The PDK used here is ASAP7 with modified .lib files: the timing, capacitance and power values were changed, while the .lef, .gds and wire RC files are unchanged. All results below are for the modified .lib, and differ from what the original PDK gives.

## src/rtl/pipeline_pkg.sv

```systemverilog
// Shared types and constants for the pipeline hazard control slice.
package pipeline_pkg;

    localparam int unsigned REG_ADDR_W      = 5;
    localparam int unsigned MEM_TIMEOUT_DEF = 255;

    typedef enum logic {
        ST_RUN      = 1'b0,
        ST_MEM_WAIT = 1'b1
    } state_e;

    typedef struct packed {
        logic pc_we;
        logic ifid_we;
        logic idex_we;
        logic exmem_we;
        logic memwb_we;
        logic ifid_flush;
        logic idex_bubble;
    } ctrl_t;

    function automatic ctrl_t ctrl_make(
        input logic front_we,
        input logic back_we,
        input logic flush,
        input logic bubble
    );
        ctrl_t c;
        c.pc_we       = front_we;
        c.ifid_we     = front_we;
        c.idex_we     = back_we;
        c.exmem_we    = back_we;
        c.memwb_we    = back_we;
        c.ifid_flush  = flush;
        c.idex_bubble = bubble;
        return c;
    endfunction

endpackage

```

## src/rtl/hazard_detect.sv

```systemverilog
// Load-use hazard compare between the ID sources and a load sitting in EX.
module hazard_detect
    import pipeline_pkg::*;
(
    input  logic [REG_ADDR_W-1:0] id_rs1_i,
    input  logic [REG_ADDR_W-1:0] id_rs2_i,
    input  logic                  id_use_rs1_i,
    input  logic                  id_use_rs2_i,
    input  logic [REG_ADDR_W-1:0] ex_wr_reg_i,
    input  logic                  ex_mem_read_i,
    output logic                  load_use_o
);

    logic rs1_hit;
    logic rs2_hit;
    logic wr_valid;

    assign rs1_hit  = id_use_rs1_i && (id_rs1_i == ex_wr_reg_i);
    assign rs2_hit  = id_use_rs2_i && (id_rs2_i == ex_wr_reg_i);
    // x0 is never a real destination
    assign wr_valid = ex_wr_reg_i != '0;

    assign load_use_o = ex_mem_read_i && wr_valid && (rs1_hit || rs2_hit);

endmodule

```

## src/rtl/hazard_ctrl.sv

```systemverilog
// Pipeline stall/flush control: memory-wait FSM, load-use stall, branch flush,
// stall statistics and a sticky memory timeout flag.
module hazard_ctrl
    import pipeline_pkg::*;
#(
    parameter int unsigned MEM_TIMEOUT = MEM_TIMEOUT_DEF,
    parameter int unsigned CNT_WIDTH   = 16
) (
    input  logic                  clk,
    input  logic                  rst_n,
    input  logic [REG_ADDR_W-1:0] id_rs1_i,
    input  logic [REG_ADDR_W-1:0] id_rs2_i,
    input  logic                  id_use_rs1_i,
    input  logic                  id_use_rs2_i,
    input  logic [REG_ADDR_W-1:0] ex_wr_reg_i,
    input  logic                  ex_mem_read_i,
    input  logic                  ex_branch_taken_i,
    input  logic                  mem_req_i,
    input  logic                  mem_ready_i,
    output logic                  pc_we_o,
    output logic                  ifid_we_o,
    output logic                  idex_we_o,
    output logic                  exmem_we_o,
    output logic                  memwb_we_o,
    output logic                  ifid_flush_o,
    output logic                  idex_bubble_o,
    output logic [CNT_WIDTH-1:0]  stall_cnt_o,
    output logic                  mem_err_o
);

    localparam int unsigned WAIT_W = $clog2(MEM_TIMEOUT + 1);
    localparam logic [WAIT_W-1:0] WAIT_MAX = WAIT_W'(MEM_TIMEOUT);

    state_e               state_q, state_d;
    logic [WAIT_W-1:0]    wait_cnt_q, wait_cnt_d;
    logic [CNT_WIDTH-1:0] stall_cnt_q, stall_cnt_d;
    logic                 mem_err_q, mem_err_d;

    logic  load_use;
    logic  mem_stall;
    logic  m_rst, m_mem, m_flush, m_lu, m_norm;
    ctrl_t ctrl;

    hazard_detect u_detect (
        .id_rs1_i      (id_rs1_i),
        .id_rs2_i      (id_rs2_i),
        .id_use_rs1_i  (id_use_rs1_i),
        .id_use_rs2_i  (id_use_rs2_i),
        .ex_wr_reg_i   (ex_wr_reg_i),
        .ex_mem_read_i (ex_mem_read_i),
        .load_use_o    (load_use)
    );

    assign mem_stall = (state_q == ST_MEM_WAIT) || (mem_req_i && !mem_ready_i);

    assign m_rst   = !rst_n;
    assign m_mem   = rst_n && mem_stall;
    assign m_flush = rst_n && !mem_stall && ex_branch_taken_i;
    assign m_lu    = rst_n && !mem_stall && !ex_branch_taken_i && load_use;
    assign m_norm  = rst_n && !mem_stall && !ex_branch_taken_i && !load_use;

    // A taken branch also squashes any load-use stall in the same cycle
    always_comb begin
        ctrl = '0;
        unique case (1'b1)
            m_rst:   ctrl = ctrl_make(1'b0, 1'b0, 1'b0, 1'b0);
            m_mem:   ctrl = ctrl_make(1'b0, 1'b0, 1'b0, 1'b0);
            m_flush: ctrl = ctrl_make(1'b1, 1'b1, 1'b1, 1'b1);
            m_lu:    ctrl = ctrl_make(1'b0, 1'b1, 1'b0, 1'b1);
            m_norm:  ctrl = ctrl_make(1'b1, 1'b1, 1'b0, 1'b0);
            default: ctrl = '0;
        endcase
    end

    assign pc_we_o       = ctrl.pc_we;
    assign ifid_we_o     = ctrl.ifid_we;
    assign idex_we_o     = ctrl.idex_we;
    assign exmem_we_o    = ctrl.exmem_we;
    assign memwb_we_o    = ctrl.memwb_we;
    assign ifid_flush_o  = ctrl.ifid_flush;
    assign idex_bubble_o = ctrl.idex_bubble;

    always_comb begin
        state_d     = state_q;
        wait_cnt_d  = wait_cnt_q;
        mem_err_d   = mem_err_q;
        stall_cnt_d = stall_cnt_q;
        unique case (state_q)
            ST_RUN: begin
                if (mem_req_i && !mem_ready_i) begin
                    state_d    = ST_MEM_WAIT;
                    wait_cnt_d = '0;
                end
            end
            ST_MEM_WAIT: begin
                if (wait_cnt_q != WAIT_MAX) begin
                    wait_cnt_d = wait_cnt_q + 1'b1;
                end
                if (wait_cnt_d == WAIT_MAX) begin
                    mem_err_d = 1'b1;
                end
                if (mem_ready_i) begin
                    state_d = ST_RUN;
                end
            end
            default: state_d = ST_RUN;
        endcase
        if ((m_mem || m_lu) && (stall_cnt_q != '1)) begin
            stall_cnt_d = stall_cnt_q + 1'b1;
        end
    end

    always_ff @(posedge clk or negedge rst_n) begin
        if (!rst_n) begin
            state_q     <= ST_RUN;
            wait_cnt_q  <= '0;
            stall_cnt_q <= '0;
            mem_err_q   <= 1'b0;
        end else begin
            state_q     <= state_d;
            wait_cnt_q  <= wait_cnt_d;
            stall_cnt_q <= stall_cnt_d;
            mem_err_q   <= mem_err_d;
        end
    end

    assign stall_cnt_o = stall_cnt_q;
    assign mem_err_o   = mem_err_q;

endmodule

```

## config.mk

```make
export PLATFORM = asap7
export DESIGN_NAME = hazard_ctrl
export DESIGN_NICKNAME = d
export VERILOG_FILES = /design/src/rtl/pipeline_pkg.sv /design/src/rtl/hazard_detect.sv /design/src/rtl/hazard_ctrl.sv
export SDC_FILE = /design/constraint.sdc
export NUM_CORES = 1
export LEC_CHECK = 0
export BUFFER_PORTS_ARGS = -buffer_cell BUFx2_ASAP7_75t_R
export CORE_MARGIN = 1
export CORE_UTILIZATION = 30
export CORNER = TC
export CTS_CLUSTER_DIAMETER = 15
export DETAILED_ROUTE_END_ITERATION = 10
export GPL_TIMING_DRIVEN = 0
export PLACE_DENSITY = 0.58
export SYNTH_ARGS = -nofsm -noshare
export SYNTH_HDL_FRONTEND = slang
export SYNTH_HIERARCHICAL = 1
export SYNTH_MINIMUM_KEEP_SIZE = 0
export SYNTH_SLANG_ARGS = --single-unit
export TC_NLDM_LIB_FILES = /design/modified/asap7sc7p5t_AO_RVT_TT_nldm_211120.lib /design/modified/asap7sc7p5t_INVBUF_RVT_TT_nldm_220122.lib /design/modified/asap7sc7p5t_OA_RVT_TT_nldm_211120.lib /design/modified/asap7sc7p5t_SIMPLE_RVT_TT_nldm_211120.lib /design/modified/asap7sc7p5t_SEQ_RVT_TT_nldm_220123.lib
```

## constraint.sdc

```tcl
# times in ps, capacitances in fF
create_clock -name clk -period 390 [get_ports clk]
set_clock_uncertainty 20 [all_clocks]
set_input_delay 78 -clock clk [delete_from_list [all_inputs] [get_ports clk]]
set_output_delay 78 -clock clk [all_outputs]
set_load 2 [all_outputs]
```

## asap7_excerpts/config.mk

```make
# From asap7/config.mk (excerpt)
# A value set with ?= is a default, which the design's own settings replace.
export DONT_USE_CELLS          = *x1p*_ASAP7* *xp*_ASAP7*
export DONT_USE_CELLS          += SDF* ICG*
export MIN_ROUTING_LAYER       ?= M2
export MIN_CLK_ROUTING_LAYER   ?= M4
export MAX_ROUTING_LAYER       ?= M7
```

## asap7_excerpts/tech.lef

```lef
# From asap7/lef/asap7_tech_1x_201209.lef (excerpt)
LAYER M1
  TYPE ROUTING ;
  DIRECTION VERTICAL ;
  PITCH 0.036 ;
  WIDTH 0.018 ;
END M1
LAYER M2
  TYPE ROUTING ;
  DIRECTION HORIZONTAL ;
  WIDTH 0.018 ;
  PITCH 0.045 0.036 ;
END M2
LAYER M3
  TYPE ROUTING ;
  DIRECTION VERTICAL ;
  PITCH 0.036 ;
  WIDTH 0.018 ;
END M3
LAYER M4
  TYPE ROUTING ;
  DIRECTION HORIZONTAL ;
  PITCH 0.048 ;
  WIDTH 0.024 ;
END M4
LAYER M5
  TYPE ROUTING ;
  DIRECTION VERTICAL ;
  PITCH 0.048 ;
  WIDTH 0.024 ;
END M5
LAYER M6
  TYPE ROUTING ;
  DIRECTION HORIZONTAL ;
  PITCH 0.064 ;
  WIDTH 0.032 ;
END M6
LAYER M7
  TYPE ROUTING ;
  DIRECTION VERTICAL ;
  PITCH 0.064 ;
  WIDTH 0.032 ;
  TYPE ROUTING ;
  DIRECTION VERTICAL ;
END M7
# From asap7/lef/asap7sc7p5t_28_R_1x_220121a.lef (excerpt)
SITE asap7sc7p5t
  CLASS CORE ;
  SIZE 0.054 BY 0.270 ;
END asap7sc7p5t
```

## asap7_excerpts/setRC.tcl

```tcl
# From asap7/setRC.tcl (excerpt)
# kohm/um and fF/um, for estimates until the routed wires are extracted.
set_layer_rc -layer M2 -resistance 4.62311E-02 -capacitance 1.84542E-01
set_layer_rc -layer M3 -resistance 3.63251E-02 -capacitance 1.53955E-01
set_layer_rc -layer M4 -resistance 2.03083E-02 -capacitance 1.89434E-01
set_layer_rc -layer M5 -resistance 1.93005E-02 -capacitance 1.71593E-01
set_layer_rc -layer M6 -resistance 1.18619E-02 -capacitance 1.76146E-01
set_layer_rc -layer M7 -resistance 1.25311E-02 -capacitance 1.47030E-01
set_wire_rc -signal -resistance 3.23151E-02 -capacitance 1.73323E-01
set_wire_rc -clock -resistance 5.13971E-02 -capacitance 1.44549E-01
```

## asap7_excerpts/modified/cells.lib

```liberty
/* modified .lib: these are not the original PDK's values */
/* An excerpt, not the whole library; the values are the modified ones that the flow read. Cells:
   for some kinds of gate, the type with the most total area after synthesis (run 1). It also covers
   part of the worst setup path after synthesis (run 1). Delay tables are given for some arcs of
   that path, cut to the rows and columns near its slews and loads. Where several tables fit an
   arc's edges, the slowest sets its delay; tables that set no delay on this path are left out.
   Further tables are examples, with their first few index points only. All files have the units and
   conditions of the first. Other cells, attributes and tables are omitted. */
/* /design/modified/asap7sc7p5t_AO_RVT_TT_nldm_211120.lib (modified) */
library (asap7sc7p5t_AO_RVT_TT_nldm_211120) {
  delay_model : table_lookup;
  capacitive_load_unit (1,ff);
  leakage_power_unit : "1pW";
  time_unit : "1ps";
  voltage_unit : "1V";
  input_threshold_pct_fall : 50;
  input_threshold_pct_rise : 50;
  nom_voltage : 0.7;
  output_threshold_pct_fall : 50;
  output_threshold_pct_rise : 50;
  slew_lower_threshold_pct_fall : 10;
  slew_lower_threshold_pct_rise : 10;
  slew_upper_threshold_pct_fall : 90;
  slew_upper_threshold_pct_rise : 90;
  lu_table_template (delay_template_7x7_x1) {
    variable_1 : input_net_transition;
    variable_2 : total_output_net_capacitance;
  }
  cell (AO21x1_ASAP7_75t_R) {
    area : 0.08748;
    leakage_power () {
      value : 195.346;
    }
    pin (Y) {
      direction : output;
      function : "(A1 * A2) + (B)";
    }
    pin (A1) {
      direction : input;
      capacitance : 0.683911;
    }
    pin (A2) {
      direction : input;
      capacitance : 0.701125;
    }
    pin (B) {
      direction : input;
      capacitance : 0.702007;
    }
  }
  cell (AO221x1_ASAP7_75t_R) {
    area : 0.1458;
    pin (Y) {
      direction : output;
      function : "(A1 * A2) + (B1 * B2) + (C)";
      timing () {
        related_pin : "A2";
        timing_sense : positive_unate;
        timing_type : combinational;
        when : "(A1 * B1 * !B2 * !C)";
        cell_fall (delay_template_7x7_x1) {
          index_1 ("10, 20");
          index_2 ("1.44, 2.88, 5.76");
          values ( \
            "25.4014, 29.797, 37.4347", \
            "27.0534, 31.4575, 39.0862" \
          );
        }
      }
    }
    pin (A1) {
      direction : input;
      capacitance : 0.580449;
    }
    pin (A2) {
      direction : input;
      capacitance : 0.538255;
    }
    pin (B1) {
      direction : input;
      capacitance : 0.636938;
    }
    pin (B2) {
      direction : input;
      capacitance : 0.596493;
    }
    pin (C) {
      direction : input;
      capacitance : 0.592439;
    }
  }
}
/* /design/modified/asap7sc7p5t_INVBUF_RVT_TT_nldm_220122.lib (modified) */
library (asap7sc7p5t_INVBUF_RVT_TT_nldm_211120) {
  lu_table_template (delay_template_7x7_x1) {
    variable_1 : input_net_transition;
    variable_2 : total_output_net_capacitance;
  }
  power_lut_template (power_template_7x7_x1) {
    variable_1 : input_transition_time;
    variable_2 : total_output_net_capacitance;
  }
  cell (BUFx2_ASAP7_75t_R) {
    area : 0.0729;
    leakage_power () {
      value : 211.46;
    }
    pin (Y) {
      direction : output;
      function : "A";
      timing () {
        related_pin : "A";
        timing_sense : positive_unate;
        timing_type : combinational;
        cell_fall (delay_template_7x7_x1) {
          index_1 ("10, 20");
          index_2 ("2.88, 5.76, 11.52");
          values ( \
            "13.0058, 15.9533, 21.3734", \
            "15.0187, 17.9287, 23.4059" \
          );
        }
      }
    }
    pin (A) {
      direction : input;
      capacitance : 0.496879;
    }
  }
  cell (INVx1_ASAP7_75t_R) {
    area : 0.04374;
    leakage_power () {
      value : 53.2052;
    }
    pin (Y) {
      direction : output;
      function : "!A";
      timing () {
        related_pin : "A";
        timing_sense : negative_unate;
        timing_type : combinational;
        cell_rise (delay_template_7x7_x1) {
          index_1 ("5, 10");
          index_2 ("0.72, 1.44, 2.88");
          values ( \
            "4.14429, 5.90475, 9.3453", \
            "5.21962, 6.96954, 10.3877" \
          );
        }
      }
      internal_power () {
        related_pin : "A";
        rise_power (power_template_7x7_x1) {
          index_1 ("5, 10");
          index_2 ("0.72, 1.44, 2.88");
          values ( \
            "0.196953, 0.202106, 0.205588", \
            "0.188304, 0.193166, 0.194654" \
          );
        }
      }
    }
    pin (A) {
      direction : input;
      capacitance : 0.533138;
    }
  }
}
/* /design/modified/asap7sc7p5t_OA_RVT_TT_nldm_211120.lib (modified) */
library (asap7sc7p5t_OA_RVT_TT_nldm_211120) {
  lu_table_template (delay_template_7x7_x1) {
    variable_1 : input_net_transition;
    variable_2 : total_output_net_capacitance;
  }
  cell (OA211x2_ASAP7_75t_R) {
    area : 0.11664;
    pin (Y) {
      direction : output;
      function : "(A1 * B * C) + (A2 * B * C)";
      timing () {
        related_pin : "A1";
        timing_sense : positive_unate;
        timing_type : combinational;
        cell_rise (delay_template_7x7_x1) {
          index_1 ("5, 10");
          index_2 ("1.44, 2.88, 5.76");
          values ( \
            "19.0159, 22.0422, 27.0949", \
            "20.0344, 23.0645, 28.1112" \
          );
        }
      }
    }
    pin (A1) {
      direction : input;
      capacitance : 0.512497;
    }
    pin (A2) {
      direction : input;
      capacitance : 0.542753;
    }
    pin (B) {
      direction : input;
      capacitance : 0.413503;
    }
    pin (C) {
      direction : input;
      capacitance : 0.424677;
    }
  }
  cell (OAI21x1_ASAP7_75t_R) {
    area : 0.11664;
    leakage_power () {
      value : 176.507;
    }
    pin (Y) {
      direction : output;
      function : "(!A1 * !A2) + (!B)";
    }
    pin (A1) {
      direction : input;
      capacitance : 1.16802;
    }
    pin (A2) {
      direction : input;
      capacitance : 1.00012;
    }
    pin (B) {
      direction : input;
      capacitance : 1.31322;
    }
  }
}
/* /design/modified/asap7sc7p5t_SIMPLE_RVT_TT_nldm_211120.lib (modified) */
library (asap7sc7p5t_SIMPLE_RVT_TT_nldm_211120) {
  lu_table_template (delay_template_7x7_x1) {
    variable_1 : input_net_transition;
    variable_2 : total_output_net_capacitance;
  }
  power_lut_template (power_template_7x7_x1) {
    variable_1 : input_transition_time;
    variable_2 : total_output_net_capacitance;
  }
  cell (AND3x1_ASAP7_75t_R) {
    area : 0.08748;
    leakage_power () {
      value : 134.011;
    }
    pin (Y) {
      direction : output;
      function : "(A * B * C)";
    }
    pin (A) {
      direction : input;
      capacitance : 0.737194;
    }
    pin (B) {
      direction : input;
      capacitance : 0.691269;
    }
    pin (C) {
      direction : input;
      capacitance : 0.690362;
    }
  }
  cell (AND4x1_ASAP7_75t_R) {
    area : 0.10206;
    pin (Y) {
      direction : output;
      function : "(A * B * C * D)";
      timing () {
        related_pin : "D";
        timing_sense : positive_unate;
        timing_type : combinational;
        cell_rise (delay_template_7x7_x1) {
          index_1 ("5, 10");
          index_2 ("0.72, 1.44");
          values ( \
            "25.1503, 28.6867", \
            "25.9224, 29.4584" \
          );
        }
      }
    }
    pin (A) {
      direction : input;
      capacitance : 0.743275;
    }
    pin (B) {
      direction : input;
      capacitance : 0.690651;
    }
    pin (C) {
      direction : input;
      capacitance : 0.68663;
    }
    pin (D) {
      direction : input;
      capacitance : 0.709724;
    }
  }
  cell (NAND2x1_ASAP7_75t_R) {
    area : 0.08748;
    leakage_power () {
      value : 93.9726;
    }
    pin (Y) {
      direction : output;
      function : "(!A) + (!B)";
      timing () {
        related_pin : "B";
        timing_sense : negative_unate;
        timing_type : combinational;
        cell_fall (delay_template_7x7_x1) {
          index_1 ("5, 10, 20");
          index_2 ("0.72, 1.44");
          values ( \
            "5.93529, 7.88039", \
            "7.41079, 9.3498", \
            "9.29638, 11.929" \
          );
        }
      }
    }
    pin (A) {
      direction : input;
      capacitance : 1.20802;
    }
    pin (B) {
      direction : input;
      capacitance : 1.2082;
    }
  }
  cell (NOR2x1_ASAP7_75t_R) {
    area : 0.08748;
    leakage_power () {
      value : 107.502;
    }
    pin (Y) {
      direction : output;
      function : "(!A * !B)";
      timing () {
        related_pin : "A";
        timing_sense : negative_unate;
        timing_type : combinational;
        cell_rise (delay_template_7x7_x1) {
          index_1 ("5, 10");
          index_2 ("0.72, 1.44, 2.88");
          values ( \
            "7.88173, 10.2644, 14.9582", \
            "9.15863, 11.5601, 16.2783" \
          );
        }
      }
    }
    pin (A) {
      direction : input;
      capacitance : 0.86117;
    }
    pin (B) {
      direction : input;
      capacitance : 0.874775;
    }
  }
  cell (OR4x1_ASAP7_75t_R) {
    area : 0.10206;
    leakage_power () {
      value : 71.0615;
    }
    pin (Y) {
      direction : output;
      function : "(A) + (B) + (C) + (D)";
      timing () {
        related_pin : "D";
        timing_sense : positive_unate;
        timing_type : combinational;
        cell_fall (delay_template_7x7_x1) {
          index_1 ("5, 10, 20");
          index_2 ("0.72, 1.44");
          values ( \
            "33.0066, 36.6703", \
            "33.9161, 37.5685", \
            "35.5941, 39.2653" \
          );
        }
      }
    }
    pin (A) {
      direction : input;
      capacitance : 0.530596;
    }
    pin (B) {
      direction : input;
      capacitance : 0.491151;
    }
    pin (C) {
      direction : input;
      capacitance : 0.487522;
    }
    pin (D) {
      direction : input;
      capacitance : 0.504836;
    }
  }
  cell (TIEHIx1_ASAP7_75t_R) {
    area : 0.04374;
    leakage_power () {
      value : 1.34155;
    }
    pin (H) {
      direction : output;
      function : "1";
    }
  }
  cell (XNOR2x2_ASAP7_75t_R) {
    area : 0.16038;
    leakage_power () {
      value : 359.536;
    }
    pin (Y) {
      direction : output;
      function : "(A * B) + (!A * !B)";
      timing () {
        related_pin : "A";
        timing_sense : negative_unate;
        timing_type : combinational;
        when : "!B";
        cell_rise (delay_template_7x7_x1) {
          index_1 ("5, 10");
          index_2 ("1.44, 2.88, 5.76");
          values ( \
            "22.2789, 24.8338, 29.456", \
            "23.3125, 25.8606, 30.4965" \
          );
        }
      }
      internal_power () {
        related_pin : "B";
        when : "!A";
        rise_power (power_template_7x7_x1) {
          index_1 ("5, 10");
          index_2 ("1.44, 2.88, 5.76");
          values ( \
            "0.626804, 0.636837, 0.646696", \
            "0.621737, 0.631354, 0.640851" \
          );
        }
      }
    }
    pin (A) {
      direction : input;
      capacitance : 0.885116;
    }
    pin (B) {
      direction : input;
      capacitance : 0.855717;
    }
  }
}
/* /design/modified/asap7sc7p5t_SEQ_RVT_TT_nldm_220123.lib (modified) */
library (asap7sc7p5t_SEQ_RVT_TT_nldm_220123) {
  lu_table_template (delay_template_7x7) {
    variable_1 : input_net_transition;
    variable_2 : total_output_net_capacitance;
  }
  power_lut_template (passive_power_template_7x1) {
    variable_1 : input_transition_time;
  }
  cell (DFFASRHQNx1_ASAP7_75t_R) {
    area : 0.37908;
    leakage_power () {
      value : 392.435;
    }
    pin (QN) {
      direction : output;
      function : "IQN";
      timing () {
        related_pin : "CLK";
        timing_sense : non_unate;
        timing_type : rising_edge;
        cell_rise (delay_template_7x7) {
          index_1 ("5, 10");
          index_2 ("0.72, 1.44, 2.88");
          values ( \
            "44.6188, 49.1312, 56.5514", \
            "46.1193, 50.6302, 58.0554" \
          );
        }
      }
    }
    pin (CLK) {
      direction : input;
      capacitance : 0.541592;
      internal_power () {
        when : "(!D * !RESETN * !SETN * !QN)";
        rise_power (passive_power_template_7x1) {
          index_1 ("5, 10");
          values ( \
            "0.301726, 0.298442" \
          );
        }
      }
    }
    pin (D) {
      direction : input;
      capacitance : 0.657164;
    }
    pin (RESETN) {
      direction : input;
      capacitance : 0.865554;
    }
    pin (SETN) {
      direction : input;
      capacitance : 1.26296;
    }
    ff (IQN,IQNN) {
      clear : "!SETN";
      clocked_on : "CLK";
      next_state : "!D";
      preset : "!RESETN";
    }
  }
}
```

Results with the modified .lib:
Cells and area after synthesis (run 1), for the excerpt's cell types
{ "synth_cell_usage": {"columns": ["cell_type", "n", "total_area_um2"], "rows": [
  ["DFFASRHQNx1", 26, 9.856],
  ["XNOR2x2", 22, 3.528],
  ["INVx1", 26, 1.137],
  ["OAI21x1", 8, 0.933],
  ["OR4x1", 9, 0.919],
  ["AO21x1", 10, 0.875],
  ["BUFx2", 10, 0.729],
  ["AND3x1", 5, 0.437],
  ["NAND2x1", 5, 0.437],
  ["NOR2x1", 4, 0.350],
  ["AND4x1", 3, 0.306],
  ["AO221x1", 2, 0.292],
  ["OA211x2", 1, 0.117],
  ["TIEHIx1", 1, 0.044],
  ["types not in the excerpt (11)", 34, 3.703],
  ["all cells", 166, 23.663]
]} }

Worst setup path after synthesis (run 1), arc by arc
OpenSTA, ideal clock, no wires.
{ "synth_path_start": {"kind": "input-to-reg", "input_arrival_ps": 78.0} }
{ "synth_path_arcs": {"columns": ["cell_type", "arc", "edges", "in_slew_ps", "load_cap_fF", "arc_delay_ps"], "rows": [
  ["XNOR2x2", "A to Y", "fall to rise", 0.0, 0.71, 19.9],
  ["AND4x1", "D to Y", "rise to rise", 7.3, 0.69, 25.4],
  ["AND3x1", "B to Y", "rise to rise", 12.3, 0.51, 20.0],
  ["OA211x2", "A1 to Y", "rise to rise", 9.4, 2.42, 22.0],
  ["NAND2x1", "B to Y", "rise to fall", 13.6, 1.21, 9.6],
  ["AO221x1", "A2 to Y", "fall to fall", 11.3, 2.41, 28.6],
  ["BUFx2", "A to Y", "fall to fall", 17.2, 6.92, 18.5],
  ["OR4x1", "D to Y", "fall to fall", 15.4, 0.76, 35.0],
  ["XNOR2x2", "B to Y", "fall to rise", 13.1, 0.66, 22.2]
]} }
{ "synth_path_end": {"t_arrival_ps": 279.2, "t_required_ps": 353.9, "setup_slack_ps": 74.7} }

Results with the modified .lib:
==> impl_metrics.csv, run 1 <==
group,metric,value,unit
die,die_h,10.9,um
worst_setup_path,cp-end-kind,"output pin",
worst_setup_path,rr_worst_depth,6,
detailed_routing,vias_per_cell,5.65,
layout,fin_util,40.1,%
detailed_routing,ant_nets,0,
worst_setup_path,crit_cells,9,
sta,relSlewSlack,75.4,%
sta,post-route-period-util,84.4,%
worst_setup_path,slowest_delay,26,ps
cts,post-cts-setup-buffers,0,
worst_setup_path,cp_top_family,"simple AND/OR/NAND/NOR gates",
die,start_util,31.1,%
power_and_ir_drop,ir_drop,0.00176,V
die,row_count,32,
yosys,syn_area_per_cell,0.143,sq um
yosys,ys_ff_latch,26,
detailed_routing,wl_per_cell,1.43,um
worst_setup_path,path_cells,"BUFx2 > XNOR2x2 > AND4x1 > AND3x1 > OA211x2 > NAND2x1 > AND3x1 > BUFx2 > BUFx2",
grt,grt_max_degree,28,
worst_setup_path,cpMaxStageDelayCell,"AND4x1",
yosys,yosysSeqAreaShare,41.7,%
yosys,yosys.area.top_type,"DFFASRHQNx1",
grt,overflow,0,
detailed_routing,first_pass_iters,3,
layout,final_nets,265,
yosys,synth_top_area_share,41.7,%
cts,tritoncts,"done",
job,max-cap-violations,0,
worst_setup_path,critPathBufInv,3,
detailed_routing,wl,436,um
sta,final.setup.tns,0,ps
power_and_ir_drop,leakage,28.5,nW
cts,clk_path_buf_depth,2,
layout,antenna-diode-count,0,
run_status,status,"finished, final reports clean",
power_and_ir_drop,p_sw_share,33.5,%
placed_design,hpwl,350,um
worst_setup_path,start_kind,"input pin",
hold_path,hold_depth,1,
cts,htree_levels,1,
yosys,yosys-top-cells-area,"DFFASRHQNx1, XNOR2x2, INVx1",
power_and_ir_drop,pwr-share-seq,41.2,%
power_and_ir_drop,finalPower,0.262,mW
sta,fmaxAchievable,3.04,GHz
grt,grt_pass1_wl,724,um
sta,fin_crit,329,ps
grt,grt_pass1_vias,1631,
power_and_ir_drop,pwr_density_cell,8580,mW/mm^2
sta,finalHoldViolCount,0,
layout,final_layout_size_suffix_gt1_share,39.0,%
placed_design,placed_cells,301,
placed_design,port_buffers,46,
power_and_ir_drop,clock_power_share,20.2,%
layout,instances_no_fill,305,
cts,numCtsBuffers,3,
yosys,syn_area,23.7,sq um
power_and_ir_drop,pwr-share-comb,38.6,%
placed_design,place_congestion,0.537,
worst_setup_path,cpMostUsedCell,"BUFx2",
power_and_ir_drop,p_sw,0.0878,mW
cts,ctsHoldBuffers,0,
sta,rsz0062_at_grt,"no",
layout,n_fill_cell,418,
cts,clk_pin_slew_worst_paths,28,ps
die,die_w,10.9,um
cts,clockRootBuffer,"BUFx2",
cts,cts_resized,0,
worst_setup_path,cp_max_fo,3,
die,dieArea,118,sq um
sta,worst_pin_slew,78.6,ps
power_and_ir_drop,intPower,0.174,mW
detailed_routing,drt_iter0_drc,36,
detailed_routing,drc,0,
worst_setup_path,cp.arrival,231,ps
layout,syn2layout_area_growth,29.0,%
die,core,76.0,sq um
cts,clk_latency,30,ps
cts,cts_sinks,26,
hold_path,holdCritPathClass,"reg -> reg",
worst_setup_path,required,292,ps
yosys,synth_warnings,33,
grt,grt_util_all_layers,4.59,%
detailed_routing,dr_total_vias,1722,
die,io_pins,47,
yosys,synthCells,166,
yosys,synth.distinct_cells,25,
worst_setup_path,criticalPathCategory,"in -> out",
sta,slew_viol_final,0,
sta,finalSetupViolCount,0,
==> power by group through the flow <==
stage	Sequential [mW]	Clock [mW]	Combinational, mW
finish	0.108	0.0528	0.101
global route	0.110	0.0554	0.106
CTS	0.108	0.0540	0.102
detailed placement	0.110	0	0.102
global placement	0.110	0	0.101
floorplan	0.108	0	0.0771
==> state kept, by name (all words and copies together), names as in the netlist <==
register	count
wait_cnt_q	8
state_q	1
mem_err_o	1
stall_cnt_o	16
==> path summary, 6_finish.rpt <==
kind | from | endpoint | slack (ps)
worst min register to register | mem_err_o | mem_err_o | 28
worst min-delay path | mem_err_o | mem_err_o | 28
worst max-delay path | ex_wr_reg_i[3] | pc_we_o | 61
max in group asynchronous | rst_n | stall_cnt_o[12] | 298
worst max register to register | wait_cnt_q[2] | mem_err_o | 95
min in group asynchronous | rst_n | stall_cnt_o[14] | 29
==> kinds of logic after synthesis <==
family,count (synthesis),share of synthesized area (%)
XOR/XNOR,22,14.9
AO/OA/AOI/OAI,34,16.0
AND/OR/NAND/NOR,47,19.4
other,1,0.185
flip-flops,26,41.7
buffers and inverters,36,7.89
==> placed cells by master (no fill, tap or decap) <==
master	n
BUFx2	59
OA211x2	1
AND2x2	3
OR3x1	9
OA21x2	5
OAI21x1	8
AOI21x1	4
OR2x2	2
AND4x1	3
BUFx16f	1
AND3x1	5
NOR3x1	2
AOI211x1	1
TIEHIx1	26
INVx1	26
NAND2x1	5
OAI22x1	1
DFFASRHQNx1	26
XNOR2x2	22
AO22x1	2
OR4x1	9
AO221x1	2
OR5x2	1
NOR2x1	4
AO21x1	10
OR5x1	4
==> final cells by class <==
class | count | area, sq um | area share (%)
flip-flops and latches | 26 | 9.86 | 32.3
tie cells | 26 | 1.14 | 3.73
inverters | 26 | 1.14 | 3.73
clock buffers | 4 | 0.539 | 1.77
repair buffers | 46 | 3.35 | 11.0
multi-input cells | 103 | 11.9 | 39.0
well taps | 64 | 1.87 | 6.12
plain buffers | 10 | 0.729 | 2.39
==> cell usage after synthesis <==
cell         instances
BUFx2               10
OAI21x1              8
AOI21x1              4
XNOR2x2             22
NOR3x1               2
AO21x1              10
AO221x1              2
NOR2x1               4
DFFASRHQNx1         26
AO22x1               2
OR4x1                9
OR3x1                9
OR5x2                1
OA21x2               5
NAND2x1              5
INVx1               26
OR5x1                4
OA211x2              1
OAI22x1              1
OR2x2                2
AND4x1               3
TIEHIx1              1
AND3x1               5
AOI211x1             1
AND2x2               3
==> through the flow <==
step	hold slack, ps	setup slack, ps	area, sq um
CTS	28.5	59.7	30.5
global placement	29.5	51.2	30.0
floorplan	27.7	74.7	24.8
global route	29.8	54.8	30.5
detailed placement	29.8	50.9	30.0
finish	27.8	60.7	30.5
==> per-layer routing <==
metal / wire [um] / track usage [%]
M2: 172 / 9.88
M3: 195 / 8.49
M4: 54 / 2.74
M5: 13 / 1.46
M6: 0 / 0
M7: 0 / 0
Note: power is estimated with default switching activity, not from simulation.
==> inputs of run 2 (changes only) <==
ABC_AREA = 1   (was unset)
clock period = 300 ps   (was 390 ps; I/O delays follow)
Results with the modified .lib:
==> run 2 against run 1 <==
  * Routed wire length increased by 17%
  * Clock power increased by 34%
  * Largest power group is now combinational logic
  * Sequential share of layout area decreased by 5.2 points
  * First-iteration DRC count decreased by 22%
  * Die area increased by 19%
  * Hold slack got worse by 16 ps
  * Setup slack got worse by 39 ps
  * Global-route usage about the same
==> impl_metrics.csv, run 2 <==
group,metric,value,unit
run_status,status,"finished, final reports clean",
placed_design,port_buffers,46,
worst_setup_path,start_kind,"flop",
sta,post-route-period-util,92.9,%
die,die_w,11.9,um
yosys,yosysMostFrequentCell,"INVx1",
power_and_ir_drop,leakage,34.2,nW
cts,post-cts-setup-buffers,1,
layout,syn2layout_area_growth,24.6,%
layout,final_common_cell,"BUFx2",
cts,clockRootBuffer,"BUFx2",
sta,finalSetupViolCount,0,
job,max-cap-violations,0,
die,row_count,36,
detailed_routing,wl_per_cell,1.39,um
sta,holdWs,11.3,ps
yosys,synthFlopType,"DFFASRHQNx1",
detailed_routing,drc,0,
layout,largest_register_ffs,16,
yosys,ys_ff_latch,26,
die,die_h,11.9,um
sta,finalHoldViolCount,0,
grt,grt_pass1_vias,1884,
worst_setup_path,cp-end-kind,"output pin",
yosys,synth.distinct_cells,28,
detailed_routing,first_pass_iters,2,
cts,clk_latency,31,ps
cts,htree_levels,1,
sta,rsz0062_at_grt,"no",
placed_design,place_congestion,0.532,
worst_setup_path,criticalPathCategory,"reg -> out",
yosys,synth_warnings,33,
yosys,synth_common_cells,"INVx1, NOR2x1, DFFASRHQNx1",
detailed_routing,wl,509,um
detailed_routing,drt_iter0_drc,28,
sta,relSlewSlack,73.3,%
die,core,95.5,sq um
yosys,synth_top_area_share,33.7,%
worst_setup_path,timing.rr.end,"stall_cnt_o[4]",
worst_setup_path,r2r_setup_slack,44,ps
yosys,yosys-top-cells-area,"DFFASRHQNx1, NOR2x1, XOR2x2",
layout,final_layout_size_suffix_gt1_share,33.6,%
cts,numCtsBuffers,3,
detailed_routing,vias_per_cell,5.25,
cts,tritoncts,"done",
layout,final_nets,319,
sta,final.setup.tns,0,ps
grt,overflow,0,
yosys,synthCells,219,
yosys,syn_area,29.2,sq um
sta,fmaxAchievable,3.59,GHz
worst_setup_path,r2r-start,"stall_cnt_o[0]",
cts,ctsHoldBuffers,0,
cts,clk_path_buf_depth,2,
yosys,syn_area_per_cell,0.133,sq um
power_and_ir_drop,ir_drop,0.00288,V
cts,cts_resized,0,
layout,antenna-diode-count,0,
detailed_routing,dr_total_vias,1928,
sta,fin_crit,279,ps
yosys,yosysSeqAreaShare,33.7,%
cts,clk_pin_slew_worst_paths,31,ps
hold_path,holdCritPathClass,"in -> async",
sta,slew_viol_final,0,
cts,cts_sinks,26,
worst_setup_path,cp_max_fo,9,
placed_design,hpwl,417,um
sta,worst_pin_slew,85.4,ps
layout,final_cell_mix,"BUFx2, INVx1, NOR2x1",
yosys,async_flop_share,100,%
worst_setup_path,required,220,ps
die,io_pins,47,
grt,grt_max_degree,30,
die,dieArea,141,sq um
die,start_util,30.6,%
detailed_routing,ant_nets,0,
worst_setup_path,cp.arrival,199,ps
worst_setup_path,rr_worst_depth,8,
grt,grt_pass1_wl,839,um
yosys,yosys.area.top_type,"DFFASRHQNx1",
grt,grt_util_all_layers,4.63,%
power_and_ir_drop,pwr_density_cell,11700,mW/mm^2
run 2: cell types whose count changed after synthesis, sizes merged, moves of 6 or more:
cell	previous run	this run
NOR3	2	9
BUF	10	4
XOR2	0	14
XNOR2	22	8
NAND2	5	17
NOR2	4	37
OR3	9	0
OR4	9	2
INV	26	48
run 2: through the flow:
step / worst slack, ps / utilization (%) / instances / instance area [sq um] / power [mW]
after floorplan: 47.8 / - / 244 / 30.3 / 0.318
after global placement: 22.3 / 37.4 / 362 / 35.8 / 0.360
after CTS: 19.6 / 38.1 / 367 / 36.4 / 0.431
after global routing: 10.5 / 38.1 / 367 / 36.4 / 0.444
after detailed placement: 21.3 / 37.4 / 362 / 35.8 / 0.362
final: 21.4 / 38.1 / 367 / 36.4 / 0.427
run 2: layout make-up:
class,instances,area (sq um)
well taps,72,2.10
flip-flops and latches,26,9.86
clock buffers,4,0.539
fillers,526,59.2
plain buffers,4,0.292
repair buffers,47,3.44
inverters,48,2.25
tie cells,26,1.14
multi-input cells,140,16.8
run 2: routing by layer:
layer	global-route usage, %	routed length [um]	up-vias
M7	0	0	-
M6	0	0	0
M5	1.36	19	0
M4	2.41	52	19
M3	8.63	230	76
M2	10.4	206	1052
M1	-	-	781
run 2: logic make-up after synthesis:
| group | Yosys count | share of synthesized area [%] |
|---|---|---|
| AOI/OAI and AO/OA | 44 | 16.7 |
| and+or+nand+nor | 74 | 28.2 |
| xor gates and xnor gates | 22 | 12.5 |
| buffers and inverters | 52 | 8.69 |
| DFF | 26 | 33.7 |
| other | 1 | 0.150 |
run 2: worst max path at each step:
stage,slack (ps),cells after the start,to,startpoint
floorplan,48,12,stall_cnt_o[8],id_rs1_i[4]
global placement,22,13,stall_cnt_o[8],ex_wr_reg_i[2]
detailed placement,21,13,stall_cnt_o[5],ex_wr_reg_i[4]
CTS,20,6,idex_bubble_o,state_q
global route,11,6,idex_bubble_o,state_q
finish,21,6,idex_bubble_o,state_q
run 2: critical path, cell delays in order, from the launching register on:
cell         delay, ps
DFFASRHQNx1         57
INVx2               13
AOI21x1             29
INVx1               21
NOR2x1              19
AO21x1              16
BUFx2               11
run 2: power by group:
| part | internal (mW) | switching (mW) | leakage [nW] |
|---|---|---|---|
| combinational | 0.103 | 0.0976 | 27.3 |
| clock | 0.0330 | 0.0376 | 1.11 |
| sequential | 0.127 | 0.0291 | 5.81 |
==> inputs of run 3 (changes only) <==
--- a/config.mk
+++ b/config.mk
@@ -8,3 +8,3 @@
 export ABC_AREA = 1
-export BUFFER_PORTS_ARGS = -buffer_cell BUFx2_ASAP7_75t_R
+export BUFFER_PORTS_ARGS = -buffer_cell BUFx4_ASAP7_75t_R
 export CORE_MARGIN = 1
@@ -13,2 +13,3 @@
 export CTS_CLUSTER_DIAMETER = 15
+export CTS_CLUSTER_SIZE = 30
 export DETAILED_ROUTE_END_ITERATION = 10
==> constraint.sdc (replaced) <==
# times in ps, capacitances in fF
create_clock -name clk -period 300 [get_ports clk]
set_clock_uncertainty 20 [all_clocks]
set_input_delay 45 -clock clk [delete_from_list [all_inputs] [get_ports clk]]
set_output_delay 45 -clock clk [all_outputs]
set_load 2 [all_outputs]
Results with the modified .lib:
==> run 3 against run 2 <==
  * Via count down 1.5%
  * Critical path depth unchanged
  * Maximum frequency shrank 1.6%
  * Routed wire length grew 0.98%
  * Power barely moved
  * Non-clock buffer count up 2
  * Sequential share of layout area decreased by 0.93 points
  * Global-route usage is 0.15 points higher
  * Critical path type unchanged
  * Critical endpoint unchanged
==> impl_metrics.csv, run 3 (synthesis gave the netlist of run 2 again) <==
group,metric,value,unit
power_and_ir_drop,ir_drop,0.00253,V
detailed_routing,ant_nets,0,
sta,finalSetupViolCount,0,
placed_design,dp_slack,34.9,ps
cts,numCtsBuffers,3,
placed_design,placed_cells,362,
grt,grt_pass1_wl,857,um
detailed_routing,dr_total_vias,1899,
layout,instances_no_fill,369,
grt,grt_util_all_layers,4.78,%
cts,clk_latency,29,ps
layout,antenna-diode-count,0,
sta,relSlewSlack,80.1,%
grt,grtUsagem4,2.06,%
power_and_ir_drop,finalPower,0.427,mW
detailed_routing,wl,514,um
sta,rsz0062_at_grt,"no",
power_and_ir_drop,leakage,38.4,nW
worst_setup_path,r2r-start,"state_q",
layout,final_cell_mix,"BUFx4, INVx1, NOR2x1",
layout,finalInstanceArea,37.7,sq um
placed_design,port_buffers,46,
sta,fmaxAchievable,3.53,GHz
layout,final_common_cell,"BUFx4",
placed_design,dpl_cell_area,37.1,sq um
sta,holdWs,2.94,ps
worst_setup_path,criticalPathCategory,"reg -> out",
cts,post-cts-setup-buffers,0,
worst_setup_path,cp-end-kind,"output pin",
job,max-cap-violations,0,
sta,slew_viol_final,0,
cts,cts_sinks,26,
detailed_routing,vias_per_cell,5.15,
sta,post-route-period-util,94.4,%
grt,grt.busiest_layer,"M2",
worst_setup_path,setup.worst_path.start,"state_q",
grt,grt_pass1_vias,1884,
cts,clk_pin_slew_worst_paths,29,ps
grt,groute.layer.m3.usage,9.09,%
placed_design,hpwl,424,um
layout,syn2layout_area_growth,29.0,%
layout,final_nets,321,
die,start_util,30.6,%
worst_setup_path,cp.arrival,218,ps
layout,final_layout_size_suffix_gt1_share,34.0,%
grt,overflow,0,
cts,htree_levels,1,
die,row_count,36,
power_and_ir_drop,pwr_density_cell,11300,mW/mm^2
worst_setup_path,start_kind,"flop",
die,core,95.5,sq um
sta,fin_crit,283,ps
detailed_routing,drc,0,
placed_design,place_congestion,0.533,
die,dieArea,141,sq um
detailed_routing,wl_per_cell,1.39,um
sta,worst_pin_slew,63.8,ps
detailed_routing,first_pass_iters,3,
detailed_routing,drt_iter0_drc,30,
run_status,status,"finished, final reports clean",
layout,fin_util,39.4,%
die,io_pins,47,
die,die_w,11.9,um
layout,largest_register_ffs,16,
cts,clk_path_buf_depth,2,
grt,grt_use_m2,10.8,%
grt,grt_max_degree,19,
cts,clockRootBuffer,"BUFx2",
sta,setup_ws,16.9,ps
worst_setup_path,cp_max_fo,9,
worst_setup_path,required,235,ps
sta,final.setup.tns,0,ps
cts,tritoncts,"done",
die,die_h,11.9,um
hold_path,holdCritPathClass,"in -> async",
sta,finalHoldViolCount,0,
[run 3: cell count changes in the layout (fill, tap and decap cells not counted)]
cell     change
BUFx6f       +1
BUFx3        -1
BUFx4       +46
BUFx16f      -1
BUFx2       -43
[run 3: where the power goes]
group | leakage [nW] | internal, mW | switching (mW)
clock | 0.634 | 0.0192 | 0.0354
combinational | 31.9 | 0.118 | 0.0971
sequential | 5.81 | 0.127 | 0.0297
[run 3: worst paths after layout]
kind / cells after the start / slack (ps) / to
max: 6 / 17 / idex_bubble_o
min: 3 / 3 / stall_cnt_o[13]
max reg2reg: 7 / 45 / stall_cnt_o[6]
min reg2reg: 1 / 25 / mem_err_o
max in group asynchronous: 4 / 219 / stall_cnt_o[1]
min in group clk: 3 / 7 / state_q
[run 3: cell type report]
type,count,area [sq um]
Buffer,4,0.292
Inverter,48,2.25
Multi-Input combinational cell,140,16.8
Tap cell,72,2.10
Timing Repair Buffer,49,4.91
Fill cell,491,57.9
Tie cell,26,1.14
Clock buffer,4,0.365
Sequential cell,26,9.86
[run 3: metal layers]
layer	vias to the layer above	share of wire [%]	wire, um
M6	0	0	0
M5	0	3.5	18
M4	17	8.6	44
M7	-	0	0
M3	70	46	236
M2	1021	41	213
M1	791	-	-
[run 3: what timing repair did]
item	4_1_cts	5_1_grt
hold endpoints to repair	26	0
hold buffers	3	0
resized for setup	0	0
[run 3: critical path, stage by stage (launching register included)]
cell and delay [ps]:
DFFASRHQNx1 71, INVx2 17, AOI21x1 29, INVx1 21, NOR2x1 19, AO21x1 16
BUFx4 13
